[src/rtl/text_renderer.sv]
// Character-cell text renderer: maps the VGA scan position to a text buffer read,
// drives the font ROM lookup, and emits RGB332 pixels with sync delayed to match.
module text_renderer #(
   parameter int         COLS         = 80,
   parameter int         ROWS         = 60,
   parameter logic [7:0] FG_COLOR     = 8'hFF,
   parameter logic [7:0] BG_COLOR     = 8'h00,
   parameter int         BLINK_FRAMES = 30,
   parameter logic       SYNC_IDLE    = 1'b1
) (
   input  logic        clk,
   input  logic        rst,
   input  logic [9:0]  pix_x,
   input  logic [9:0]  pix_y,
   input  logic        video_on,
   input  logic        hsync_in,
   input  logic        vsync_in,
   output logic [12:0] text_addr,
   input  logic [7:0]  text_char,
   output logic [7:0]  font_char,
   output logic [2:0]  font_x,
   output logic [2:0]  font_y,
   input  logic        font_pixel,
   input  logic        cursor_en,
   input  logic [6:0]  cursor_col,
   input  logic [5:0]  cursor_row,
   output logic [7:0]  rgb,
   output logic        hsync_out,
   output logic        vsync_out
);

   localparam int               CNT_W    = $clog2(BLINK_FRAMES) + 1;
   localparam logic [CNT_W-1:0] CNT_LAST = CNT_W'(BLINK_FRAMES - 1);
   localparam logic [6:0]       COLS_C   = 7'(COLS);
   localparam logic [6:0]       ROWS_C   = 7'(ROWS);
   localparam logic [12:0]      COLS_A   = 13'(COLS);

   typedef enum logic {
      BLINK_OFF = 1'b0,
      BLINK_ON  = 1'b1
   } blink_state_t;

   typedef struct packed {
      logic [2:0] x_lo;
      logic [2:0] y_lo;
      logic       vis;
      logic       hs;
      logic       vs;
      logic       cur_hit;
   } stage1_t;

   localparam stage1_t STAGE1_RESET = '{
      x_lo:    3'd0,
      y_lo:    3'd0,
      vis:     1'b0,
      hs:      SYNC_IDLE,
      vs:      SYNC_IDLE,
      cur_hit: 1'b0
   };

   // ---------------------------------------------------------------------------
   // Stage 0: cell coordinates, text buffer address, cursor match
   // ---------------------------------------------------------------------------
   logic [6:0] col;
   logic [6:0] row;
   logic       in_area;
   logic       cur_hit_d;
   stage1_t    stage1_d;
   stage1_t    stage1_q;

   always_comb begin
      col       = pix_x[9:3];
      row       = pix_y[9:3];
      in_area   = (col < COLS_C) && (row < ROWS_C);
      text_addr = in_area ? (13'(row) * COLS_A + 13'(col)) : 13'd0;
      // An out-of-range cursor can never equal an in-area cell, so it stays hidden.
      cur_hit_d = cursor_en && in_area && (col == cursor_col) && (row == {1'b0, cursor_row});

      stage1_d.x_lo    = pix_x[2:0];
      stage1_d.y_lo    = pix_y[2:0];
      stage1_d.vis     = video_on && in_area;
      stage1_d.hs      = hsync_in;
      stage1_d.vs      = vsync_in;
      stage1_d.cur_hit = cur_hit_d;
   end

   // NOTE: clocked state uses non-blocking assignments so every register samples pre-edge values.
   always_ff @(posedge clk) begin
      if (rst) begin
         stage1_q <= STAGE1_RESET;
      end else begin
         stage1_q <= stage1_d;
      end
   end

   // ---------------------------------------------------------------------------
   // Stage 1: font ROM addressing (text_char arrives this cycle)
   // ---------------------------------------------------------------------------
   assign font_char = text_char;
   assign font_x    = stage1_q.x_lo;
   assign font_y    = stage1_q.y_lo;

   // ---------------------------------------------------------------------------
   // Cursor blink: frame counter advanced on vsync rising edges
   // ---------------------------------------------------------------------------
   blink_state_t     blink_state;
   blink_state_t     blink_next;
   logic [CNT_W-1:0] frame_cnt;
   logic [CNT_W-1:0] frame_cnt_next;
   logic             vsync_prev;
   logic             vsync_rise;
   logic             blink_on;

   assign vsync_rise = vsync_in && !vsync_prev;
   assign blink_on   = (blink_state == BLINK_ON);

   always_ff @(posedge clk) begin
      if (rst) begin
         blink_state <= BLINK_OFF;
         frame_cnt   <= '0;
         vsync_prev  <= vsync_in;
      end else begin
         blink_state <= blink_next;
         frame_cnt   <= frame_cnt_next;
         vsync_prev  <= vsync_in;
      end
   end

   // NOTE: defaults are assigned first so no path through this block can infer a latch.
   always_comb begin
      blink_next     = blink_state;
      frame_cnt_next = frame_cnt;
      if (vsync_rise) begin
         if (frame_cnt == CNT_LAST) begin
            frame_cnt_next = '0;
            blink_next     = (blink_state == BLINK_ON) ? BLINK_OFF : BLINK_ON;
         end else begin
            frame_cnt_next = frame_cnt + CNT_W'(1);
         end
      end
   end

   // ---------------------------------------------------------------------------
   // Output stage: colour mapping and sync alignment
   // ---------------------------------------------------------------------------
   logic       pix;
   logic [7:0] rgb_d;

   always_comb begin
      pix   = font_pixel ^ (stage1_q.cur_hit && blink_on);
      rgb_d = stage1_q.vis ? (pix ? FG_COLOR : BG_COLOR) : 8'h00;
   end

   always_ff @(posedge clk) begin
      if (rst) begin
         rgb       <= 8'h00;
         hsync_out <= SYNC_IDLE;
         vsync_out <= SYNC_IDLE;
      end else begin
         rgb       <= rgb_d;
         hsync_out <= stage1_q.hs;
         vsync_out <= stage1_q.vs;
      end
   end

endmodule
[config.mk]
export PLATFORM = asap7
export DESIGN_NAME = text_renderer
export DESIGN_NICKNAME = d
export VERILOG_FILES = /design/src/rtl/text_renderer.sv
export SDC_FILE = /design/constraint.sdc
export NUM_CORES = 1
export LEC_CHECK = 0
export BUFFER_PORTS_ARGS = -buffer_cell BUFx2_ASAP7_75t_R
export CELL_PAD_IN_SITES_DETAIL_PLACEMENT = 1
export CELL_PAD_IN_SITES_GLOBAL_PLACEMENT = 2
export CORE_MARGIN = 1
export CORE_UTILIZATION = 31
export CORNER = TC
export CTS_BUF_LIST = BUFx8_ASAP7_75t_R
export CTS_CLUSTER_SIZE = 40
export DETAILED_ROUTE_END_ITERATION = 7
export GPL_TIMING_DRIVEN = 0
export HOLD_SLACK_MARGIN = 3.0
export PLACE_DENSITY = 0.91
export SYNTH_ARGS = -nofsm -noshare
export SYNTH_HDL_FRONTEND = slang
export SYNTH_SLANG_ARGS = --single-unit
[constraint.sdc]
# times in ps, capacitances in fF
create_clock -name clk -period 910 [get_ports clk]
set_input_delay 182 -clock clk [delete_from_list [all_inputs] [get_ports clk]]
set_output_delay 182 -clock clk [all_outputs]
set_load 10 [all_outputs]
# Word level (Yosys, flattened, before mapping)
# Index checks and enable logic that the tools add are counted.
# totals
latch_bits,0
reg_bits,28
elab_cells,36
mem_bits_rw,0
output_inout_bits,37
inputBits,48
memories,0
mem_bits_ro,0
# classes
n_eq_ne,3
muxes,4
n_bitwise,2
n_div,0
order_cmp,2
multipliers,1
n_shift,0
n_reduce_logical,10
add_sub_neg,2
# ops
op,n
13-bit by 7-bit adder with 13-bit output,1
13-bit 2-to-1 mux,1
"7-bit by 3-bit multiplier with 9-bit output, second input constant",1
8-bit 2-to-1 mux,1
7-bit by 6-bit equality test with 1-bit output,1
7-bit equality test,1
1-bit logical AND,7
"7-bit by 6-bit < comparator with 1-bit output, second input constant",1
"7-bit < comparator, second input constant",1
"6-bit by 1-bit adder with 6-bit output, second input constant",1
"6-bit by 5-bit equality test with 1-bit output, second input constant",1
6-bit 2-to-1 mux,1
2-bit AND reduction,1
2-bit OR reduction,1
1-bit zero test,1
1-bit 2-to-1 mux,1
1-bit NOT,1
1-bit bitwise XOR,1

# Logic depth before layout (Yosys ltp)
# Gate-level depths: netlist of run 1.
# depth
depth_word,5
mapped_depth,9
ltp_nobuf,8

# Worst setup path after synthesis of run 1
# Ideal clock, no wire load.
# synth_timing
kind,input to output
startpoint,input pix_y[5]
endpoint,output text_addr[11]
path_slack_ps,285.5
n_path_buf,1
arrival_time_ps,442.5
required_ps,728.0
cell_stages,9
path_cell_list,BUFx6f > AND2x2 > FAx1 > INVx1 > MAJx2 > XNOR2x2 > NOR2x2 > AND2x2 > OAI21x1
# synth_via
elab_chain_len,3
word_cells_on_any_way,5
classes_between,add/sub: 1; mul: 1; order compare: 1; mux: 1; reduce/logical: 1
# synth_lines
item,line_no,source
start: declaration,14,"input logic [9:0] pix_y,"
7-bit by 3-bit multiplier with 9-bit output / 7-bit by 6-bit < comparator with 1-bit output (equally long branches),"75, 74",
13-bit by 7-bit adder with 13-bit output / 1-bit logical AND (equally long branches),"75, 74",
13-bit 2-to-1 mux (*),75,text_addr = in_area ? (13'(row) * COLS_A + 13'(col)) : 13'd0;
end: declaration,18,"output logic [12:0] text_addr,"
# Mark *: on every way between the ends. The rest lies on a longest branch, timed or not.

# Final worst setup path of run 1
# layout_timing
startpoint,input pix_y[3]
endpoint,output text_addr[12]
# The elaborated chain is that of the path after synthesis.

==> results of run 1 <==
-- report_power, final --
part / internal, mW / total (mW) / leakage, nW / switching [mW]
logic: 0.0157 / 0.0361 / 20.8 / 0.0204
registers: 0.0281 / 0.0286 / 4.68 / 0.000465
clock network: 0.0115 / 0.0202 / 0.767 / 0.00872
total: 0.0554 / 0.0850 / 26.3 / 0.0295
-- sequential cells by signal (all words and copies together) (netlist names) --
signal      cells
rgb             1
frame_cnt       6
stage1_q        4
font_y          3
vsync_prev      1
hsync_out       1
font_x          3
blink_on        1
vsync_out       1
-- logic make-up (layout without fill, tap and decap cells) --
kind of cell	after synthesis	count (layout)	share of synthesized area (%)
buf+inv	50	127	14.1
simple gates	66	66	26.8
fa+ha+maj	6	6	4.40
flops	21	21	26.8
compound gates	20	20	10.0
xor+xnor	25	25	17.9
-- how the worst max path moves through the flow --
stage	from	endpoint	slack [ps]
global route	pix_y[3]	text_addr[12]	221
detailed placement	pix_y[3]	text_addr[12]	236
floorplan	pix_y[5]	text_addr[11]	286
global placement	pix_y[3]	text_addr[11]	239
CTS	pix_y[3]	text_addr[12]	236
finish	pix_y[3]	text_addr[12]	237
-- worst max-delay path, cell delays in order --
cell and delay (ps):
BUFx2 25, AND2x2 27, FAx1 87, OR3x2 63, NOR2x2 18, AND3x1 27
OA21x2 21, BUFx2 36
-- Yosys cell counts (5+ instances only) --
cell | n | area (um^2)
AND2x2 | 21 | 1.84
AND3x1 | 8 | 0.700
AND4x1 | 6 | 0.612
AO21x1 | 5 | 0.437
BUFx2 | 23 | 1.68
DFFHQNx1 | 21 | 6.12
INVx1 | 22 | 0.962
NAND2x1 | 8 | 0.700
OA21x2 | 5 | 0.510
OR3x1 | 9 | 0.787
XNOR2x1 | 5 | 0.875
XNOR2x2 | 12 | 1.92
XOR2x2 | 8 | 1.28
-- metrics by stage --
stage               worst slack [ps]  cells  utilization, %
floorplan                        286    188               -
global placement                 239    323            42.0
detailed placement               236    323            42.0
CTS                              236    327            42.8
global route                     221    327            42.8
finish                           237    327            42.8
-- per-layer routing --
| metal | global-route usage, % | vias up |
|---|---|---|
| M1 | - | 725 |
| M2 | 10.0 | 854 |
| M3 | 10.7 | 111 |
| M4 | 3.99 | 27 |
| M5 | 2.49 | 0 |
| M6 | 0 | 0 |
| M7 | 0 | - |
-- cell type report --
| cell class | instances | area [um^2] | share of cell area, % |
|---|---|---|---|
| repair buffers | 73 | 5.32 | 17.4 |
| clock inverters | 1 | 0.0583 | 0.191 |
| flip-flops and latches | 21 | 6.12 | 20.0 |
| plain buffers | 28 | 2.26 | 7.40 |
| clock buffers | 3 | 0.525 | 1.72 |
| inverters | 22 | 0.962 | 3.15 |
| well taps | 62 | 1.81 | 5.92 |
| multi-input cells | 117 | 13.5 | 44.2 |
==> summary.txt, run 1 <==
Status
  – Status: finished, final reports clean

STA
  – Final worst path period need: 673 ps
  – Clock skew: 1.03 ps
  – Hold slack final: 46.4 ps
  – Fmax: 1490 MHz
  – RSZ-0062 raised after global routing: no
  – Setup TNS: 0 ps
  – Final setup fails: 0
  – Final Hold Fails: 0
  – Worst Tran Pin Value: 93.9 ps
  – Worst slew margin: 70.7%
  – Max Transition Viols Final: 0
  – Final cycle utilization of the critical path: 74.0%

Finish
  – Area growth syn-to-layout: 33.8%
  – Most frequent cells in the layout: BUFx2, INVx1, AND2x2, DFFHQNx1, XNOR2x2
  – Diode count: 0
  – Share of cells above drive strength 1: 61.9%
  – Design Area, Final: 30.6 um^2
  – Layout Nets: 317
  – Fill cells: 513
  – Commonest non-fill, non-tap cell in the layout: BUFx2

Min path
  – Hold Crit Class: reg -> reg
  – Hold Startpoint: stage1_q[1]$_SDFF_PP1_
  – Min-Delay Endpoint: vsync_out$_SDFF_PP1_
  – Hold Path Depth: 1

Clock network
  – CTS root buf: BUFx8
  – Inserted Clock Buffers: 3
  – Hold-fix buffers, CTS: 0
  – TritonCTS Sinks: 21
  – Post-CTS Setup Bufs: 0
  – Clock latency on the worst-skew pair: 46 ps
  – Clock-pin slew on the worst setup and hold paths: 16 ps
  – TritonCTS clock tree: done
  – H-tree depth: 1
  – Post-CTS sizing: 0
  – Clock tree buffer depth: 2

Worst setup path
  – Crit start category: input port
  – Crit path required time: 728 ps
  – Reg2reg end: blink_on$_SDFFE_PP0P_
  – Critical path class: in -> out
  – Critical Path Fanout Max: 7
  – Flop2flop setup slack: 684 ps
  – Critical Path Sink Type: output pin
  – Worst reg2reg path depth: 6
  – Worst R2R Start: vsync_prev$_DFF_P_
  – Crit path DAT: 491 ps

Logic synthesis
  – Mapped Nets: 239
  – Cells after Synth: 188
  – Flops & latches, synth: 21
  – Post-synthesis area per instance: 0.122 um^2
  – Synth Cell Area: 22.8 um^2
  – Primary FF master, synth: DFFHQNx1
  – Seq/Total Area, Yosys: 26.8%
  – Post-synth ARST share: 0%
  – Synth unique cells: 31
  – Yosys warning count: 1

Global route
  – Largest net degree at the start of global routing: 13
  – Grt ovf: 0
  – First-pass GRT wire length: 798 um
  – Vias in the first global route: 1,841
  – Total global-route track usage: 5.53%

Routing
  – DR vias: 1,717
  – M4 wire len: 78 um
  – # DRC: 0
  – WL/cell: 1.47 um
  – M2 WL: 174 um
  – Iteration-0 DRC Markers: 57
  – Antenna viol nets, final: 0
  – Via density: 5.25
  – Routed wire length: 482 um
  – First drt pass iteration count: 2
  – Detail Route M3 WL: 202 um
  – Top sig layer: M5

Pwr
  – Overall Power: 85.0 uW
  – Maximum VDD drop: 0.000606 V
  – Leakage power: 26.3 nW
  – Power per Cell Area: 2780 nW/um^2

Floorplan
  – Die area: 112 um^2
  – Die Y-Extent: 10.6 um
  – Die W: 10.6 um
  – Row count: 31
  – Core Region: 71.4 um^2
  – Starting Density: 32.0%
  – Top-level I/O count: 85

Place
  – Post-DP HPWL: 430 um
  – GPL Wtd Cong: 0.532
  – Port bufs: 73
  – Post-DP Area: 30.0 um^2

Run
  – Max cap viols: 0
(Power assumes the default switching activity.)
==> inputs of run 2 (changes only) <==
- ABC_AREA: default -> 1
- CORE_UTILIZATION: 31 -> 26
- PLACE_DENSITY: 0.91 -> 0.82
- clock period: 910 -> 590 ps (I/O delays scaled with it)
==> run 2 against run 1 <==
Net effect: via count rose by 9.1%; final cell count grew 12%; setup slack worse by 200 ps; largest cell class unchanged; highest routed layer unchanged.
==> summary.txt, run 2 <==
Routing
  – Routed wire length: 518 um
  – Iteration-0 DRC Markers: 16
  – # DRC: 0
  – DR vias: 1,874
  – Antenna viol nets, final: 0
  – Via density: 5.12
  – WL/cell: 1.42 um
  – First drt pass iteration count: 2

STA
  – Clock skew: 1.42 ps
  – Final worst path period need: 550 ps
  – Final setup fails: 0
  – Worst slew margin: 76.2%
  – Worst Tran Pin Value: 76.3 ps
  – RSZ-0062 raised after global routing: no
  – Final cycle utilization of the critical path: 93.2%
  – Max Transition Viols Final: 0
  – Setup TNS: 0 ps
  – Fmax: 1820 MHz
  – Final Hold Fails: 0

Finish
  – Diode count: 0
  – Register with the most flip-flops: frame_cnt
  – Share of cells above drive strength 1: 48.0%
  – Area growth syn-to-layout: 32.0%
  – Max reg flops: 6
  – Top flop regs: frame_cnt: 6 flops, stage1_q: 4 flops
  – Design Area, Final: 32.4 um^2
  – Most frequent cells in the layout: BUFx2, INVx1, NAND2x1, DFFHQNx1, NOR2x1
  – Layout Nets: 348
  – Commonest non-fill, non-tap cell in the layout: BUFx2

Pwr
  – Power per Cell Area: 4050 nW/um^2
  – Leakage power: 26.5 nW
  – Maximum VDD drop: 0.00135 V

Worst setup path
  – Crit path required time: 472 ps
  – Critical Path Sink Type: output pin
  – Critical path class: in -> out
  – Reg2reg end: frame_cnt[5]$_SDFFE_PP0P_
  – Worst R2R Start: vsync_prev$_DFF_P_
  – Flop2flop setup slack: 388 ps
  – Critical Path Sink: text_addr[11]
  – Crit start category: input port
  – CP Launch Point: pix_y[3]
  – Critical Path Fanout Max: 6
  – Worst reg2reg path depth: 5
  – Crit path DAT: 432 ps

Logic synthesis
  – Adder-cell area share of the yosys netlist: 2.49%
  – Primary FF master, synth: DFFHQNx1
  – Yosys top cell by area: DFFHQNx1
  – Post-synth ARST share: 0%
  – Top cells by area, synth: DFFHQNx1, NAND2x1, INVx1
  – XOR/XNOR Fraction of Synth Area: 8.66%
  – Synth Cell Area: 24.6 um^2
  – Main combinational cell family by area after synthesis: simple AND/OR/NAND/NOR gates
  – Count leader, synth: INVx1
  – Synth unique cells: 32
  – Area share of the leading cell type in the synthesized netlist: 24.9%
  – Cells after Synth: 220
  – Most frequent cells after synthesis: INVx1, BUFx2, DFFHQNx1, NAND2x1, NOR2x1
  – Simple logic cell fraction of the synthesized area: 29.5%
  – Compound-Gate Fraction of Synth Area: 17.6%
  – Flops & latches, synth: 21
  – Mapped Nets: 271
  – Seq/Total Area, Yosys: 24.9%
  – Post-synthesis area per instance: 0.112 um^2
  – Yosys warning count: 1

Floorplan
  – Row count: 35
  – Starting Density: 26.9%
  – Die area: 137 um^2
  – Die Y-Extent: 11.7 um
  – Core Region: 91.3 um^2
  – Die W: 11.7 um
  – Top-level I/O count: 85

Global route
  – First-pass GRT wire length: 868 um
  – Total global-route track usage: 4.80%
  – Largest net degree at the start of global routing: 13
  – Vias in the first global route: 2,025
  – Grt ovf: 0

Clock network
  – TritonCTS Sinks: 21
  – H-tree depth: 1
  – TritonCTS clock tree: done
  – Clock-pin slew on the worst setup and hold paths: 15 ps
  – Inserted Clock Buffers: 3
  – Post-CTS Setup Bufs: 0
  – Clock tree buffer depth: 2
  – Hold-fix buffers, CTS: 0
  – CTS root buf: BUFx8
  – Clock latency on the worst-skew pair: 45 ps
  – Post-CTS sizing: 0

Place
  – Port bufs: 72
  – GPL Wtd Cong: 0.507
  – Post-DP HPWL: 470 um
  – Post-DP Area: 31.9 um^2

Status
  – Status: finished, final reports clean

Run
  – Max cap viols: 0

Min path
  – Hold Crit Class: reg -> reg
## run 2: cell types whose count changed in the layout (fill, tap and decap cells not counted), sizes merged, moves of 7 or more
cell   delta
NAND2    +14
INV      +20
AND2      -7
AOI21     +8
XNOR2    -14
OR3       -8
NOR2     +16
## run 2: cells by family after synthesis
| group | count (synthesis) |
|---|---|
| AND/OR/NAND/NOR | 77 |
| buffers and inverters | 70 |
| AO/OA/AOI/OAI | 36 |
| flip-flops | 21 |
| XOR/XNOR | 13 |
| adder cells (fa/ha/maj) | 3 |
## run 2: power by group
| group | switching, mW | internal (mW) | leakage [nW] | total (mW) |
|---|---|---|---|---|
| clock network | 0.0132 | 0.0178 | 0.767 | 0.0310 |
| registers | 0.000640 | 0.0433 | 4.68 | 0.0440 |
| logic | 0.0352 | 0.0211 | 21.1 | 0.0563 |
## run 2: area by class of cell
type                    count  area, um^2
well taps                  70        2.04
clock inverters             1      0.0583
repair buffers             72        5.25
multi-input cells         129        14.3
clock buffers               3       0.525
plain buffers              28        2.27
fillers                   605        58.9
flip-flops and latches     21        6.12
inverters                  42        1.85
## run 2: metal layers
metal | routed length, um | vias up | part of all wire [%] | global-route usage, %
M2 | 175 | 929 | 34 | 8.42
M5 | 33 | 0 | 6.4 | 1.64
M7 | 0 | - | 0 | 0
M4 | 62 | 45 | 12 | 2.97
M6 | 0 | 0 | 0 | 0
M3 | 246 | 100 | 47 | 10.3
M1 | - | 800 | - | -
## run 2: stage by stage
stage	hold slack, ps	util [%]	cells	power, mW	worst slack (ps)
after floorplan	45.7	-	220	0.0895	73.8
after global placement	45.8	34.9	362	0.102	41.2
after detailed placement	46.3	34.9	362	0.102	39.7
after CTS	46.4	35.5	366	0.133	39.5
after global routing	47.4	35.5	366	0.136	20.9
final	46.1	35.5	366	0.131	40.3
## run 2: worst min-delay path by stage
stage | from | end | slack, ps | cells after the start
3_5_place_dp | stage1_q[2]$_SDFF_PP1_ | hsync_out$_SDFF_PP1_ | 46 | 1
6_report | stage1_q[2]$_SDFF_PP1_ | hsync_out$_SDFF_PP1_ | 46 | 1
2_1_floorplan | stage1_q[2]$_SDFF_PP1_ | hsync_out$_SDFF_PP1_ | 46 | 1
5_1_grt | stage1_q[1]$_SDFF_PP1_ | vsync_out$_SDFF_PP1_ | 47 | 1
4_1_cts | stage1_q[2]$_SDFF_PP1_ | hsync_out$_SDFF_PP1_ | 46 | 1
3_3_place_gp | stage1_q[2]$_SDFF_PP1_ | hsync_out$_SDFF_PP1_ | 46 | 1
## run 2: worst max-delay path, cell delays in order
cell     delay [ps]
BUFx3            21
NAND2x1          18
INVx1            14
FAx1             78
AOI21x1          28
OAI21x1          24
NOR2x2           19
OAI21x1          20
NOR2x2           20
NAND2x2          13
INVx2            10
NOR2x2           10
BUFx2            35
==> inputs of run 3 (changes only) <==
- PLACE_DENSITY: 0.82 -> 0.9
==> run 3 against run 2 <==
Net effect: final area did not move; critical path type unchanged; die area did not move; clock power barely moved.
==> summary.txt, run 3 (same netlist as run 2, synthesis figures left out) <==
Status
  – Status: finished, final reports clean

Floorplan
  – Die Y-Extent: 11.7 um
  – Die W: 11.7 um
  – Top-level I/O count: 85
  – Row count: 35
  – Die area: 137 um^2
  – Starting Density: 26.9%
  – Core Region: 91.3 um^2

Pwr
  – Leakage power: 26.5 nW
  – Power per Cell Area: 4050 nW/um^2
  – Maximum VDD drop: 0.00200 V

Place
  – Post-DP Area: 31.9 um^2
  – Pre-CTS WS: 37.9 ps
  – DP Cell Count: 362
  – Port bufs: 72
  – GPL Wtd Cong: 0.518
  – Post-DP HPWL: 469 um

Worst setup path
  – Crit path DAT: 432 ps
  – Crit path required time: 472 ps
  – Critical Path Sink Type: output pin
  – Flop2flop setup slack: 388 ps
  – Critical-path cell list: BUFx3 -> NAND2x1 -> INVx1 -> FAx1 -> AOI21x1 -> OAI21x1 -> NOR2x2 -> OAI21x1 -> NOR2x2 -> NAND2x2 -> INVx2 -> NOR2x2 -> BUFx2
  – Crit start category: input port
  – Slowest library cell on the worst path: FAx1
  – Critical path class: in -> out
  – Critical Path Fanout Max: 6
  – Delay-heaviest family, CP: buffers and inverters
  – Worst path max stage delay: 78 ps
  – Most used cell, CP: NOR2x2
  – Buf/Inv on CP: 4

Clock network
  – Clock tree buffer depth: 2
  – H-tree depth: 1
  – Clock-pin slew on the worst setup and hold paths: 15 ps
  – Post-CTS Setup Bufs: 0
  – CTS root buf: BUFx8
  – Hold-fix buffers, CTS: 0
  – Inserted Clock Buffers: 3
  – TritonCTS clock tree: done
  – Clock latency on the worst-skew pair: 45 ps
  – TritonCTS Sinks: 21
  – Post-CTS sizing: 0

STA
  – Final setup fails: 0
  – RSZ-0062 raised after global routing: no
  – Final worst slack: 39.8 ps
  – Setup TNS: 0 ps
  – Hold slack final: 45.4 ps
  – Max Transition Viols Final: 0
  – Clock skew: 1.79 ps
  – Final worst path period need: 550 ps
  – Final Hold Fails: 0
  – Worst Tran Pin Value: 78.4 ps
  – Final cycle utilization of the critical path: 93.3%
  – Fmax: 1820 MHz
  – Worst slew margin: 75.5%

Routing
  – First drt pass iteration count: 2
  – Detail Route M3 WL: 230 um
  – WL/cell: 1.38 um
  – M4 wire len: 71 um
  – Antenna viol nets, final: 0
  – # DRC: 0
  – Iteration-0 DRC Markers: 30
  – M2 WL: 174 um
  – Routed wire length: 506 um
  – DR vias: 1,860
  – Via density: 5.08

Run
  – Max cap viols: 0

Finish
  – Register with the most flip-flops: frame_cnt
  – Area growth syn-to-layout: 32.0%
  – Max reg flops: 6
  – Diode count: 0
  – Share of cells above drive strength 1: 48.0%
  – Layout Cells excl Fill: 366
  – Commonest non-fill, non-tap cell in the layout: BUFx2
  – Layout Nets: 348
  – Design Area, Final: 32.4 um^2
  – Top flop regs: frame_cnt: 6 flops, stage1_q: 4 flops
  – Most frequent cells in the layout: BUFx2, INVx1, NAND2x1, DFFHQNx1, NOR2x1

Global route
  – Vias in the first global route: 1,990
  – Largest net degree at the start of global routing: 13
  – Total global-route track usage: 4.61%
  – Grt ovf: 0
  – First-pass GRT wire length: 836 um

Min path
  – Hold Crit Class: reg -> reg
-- run 3: cell counts in the layout (fill, tap and decap cells not counted) --
Identical to the previous run, type by type.
-- run 3: cell type report --
type	instances	area, um^2
plain buffers	28	2.27
clock inverters	1	0.0583
repair buffers	72	5.25
well taps	70	2.04
flip-flops and latches	21	6.12
fillers	581	58.9
multi-input cells	129	14.3
inverters	42	1.85
clock buffers	3	0.525
-- run 3: worst paths after layout --
| kind | depth (start not counted) | start | endpoint |
|---|---|---|---|
| max reg2reg | 5 | vsync_prev$_DFF_P_ | frame_cnt[5]$_SDFFE_PP0P_ |
| min | 1 | stage1_q[2]$_SDFF_PP1_ | hsync_out$_SDFF_PP1_ |
| max | 13 | pix_y[3] | text_addr[11] |
| min reg2reg | 1 | stage1_q[2]$_SDFF_PP1_ | hsync_out$_SDFF_PP1_ |
-- run 3: power breakdown --
| group | switching [mW] | total (mW) | leakage, nW | internal, mW |
|---|---|---|---|---|
| clock network | 0.0135 | 0.0313 | 0.767 | 0.0178 |
| logic | 0.0350 | 0.0562 | 21.1 | 0.0211 |
| registers | 0.000632 | 0.0440 | 4.68 | 0.0433 |
| total | 0.0492 | 0.131 | 26.5 | 0.0822 |
-- run 3: routing by layer --
| metal | global-route usage, % | up-vias | part of all wire, % |
|---|---|---|---|
| M1 | - | 800 | - |
| M5 | 1.28 | 0 | 5.9 |
| M2 | 8.42 | 908 | 34 |
| M7 | 0 | - | 0 |
| M3 | 9.29 | 110 | 45 |
| M6 | 0 | 0 | 0 |
| M4 | 3.56 | 42 | 14 |
-- run 3: worst reg2reg max path, delay by kind of cell (launching register included) --
| kind | cells | stage delay, ps |
|---|---|---|
| compound gates | 1 | 26 |
| flops | 1 | 53 |
| simple gates | 4 | 114 |
-- run 3: through the flow --
stage	power (mW)	util, %
6_report	0.131	35.5
5_1_grt	0.136	35.5
4_1_cts	0.133	35.5
3_5_place_dp	0.102	34.9
3_3_place_gp	0.101	34.9
2_1_floorplan	0.0895	-
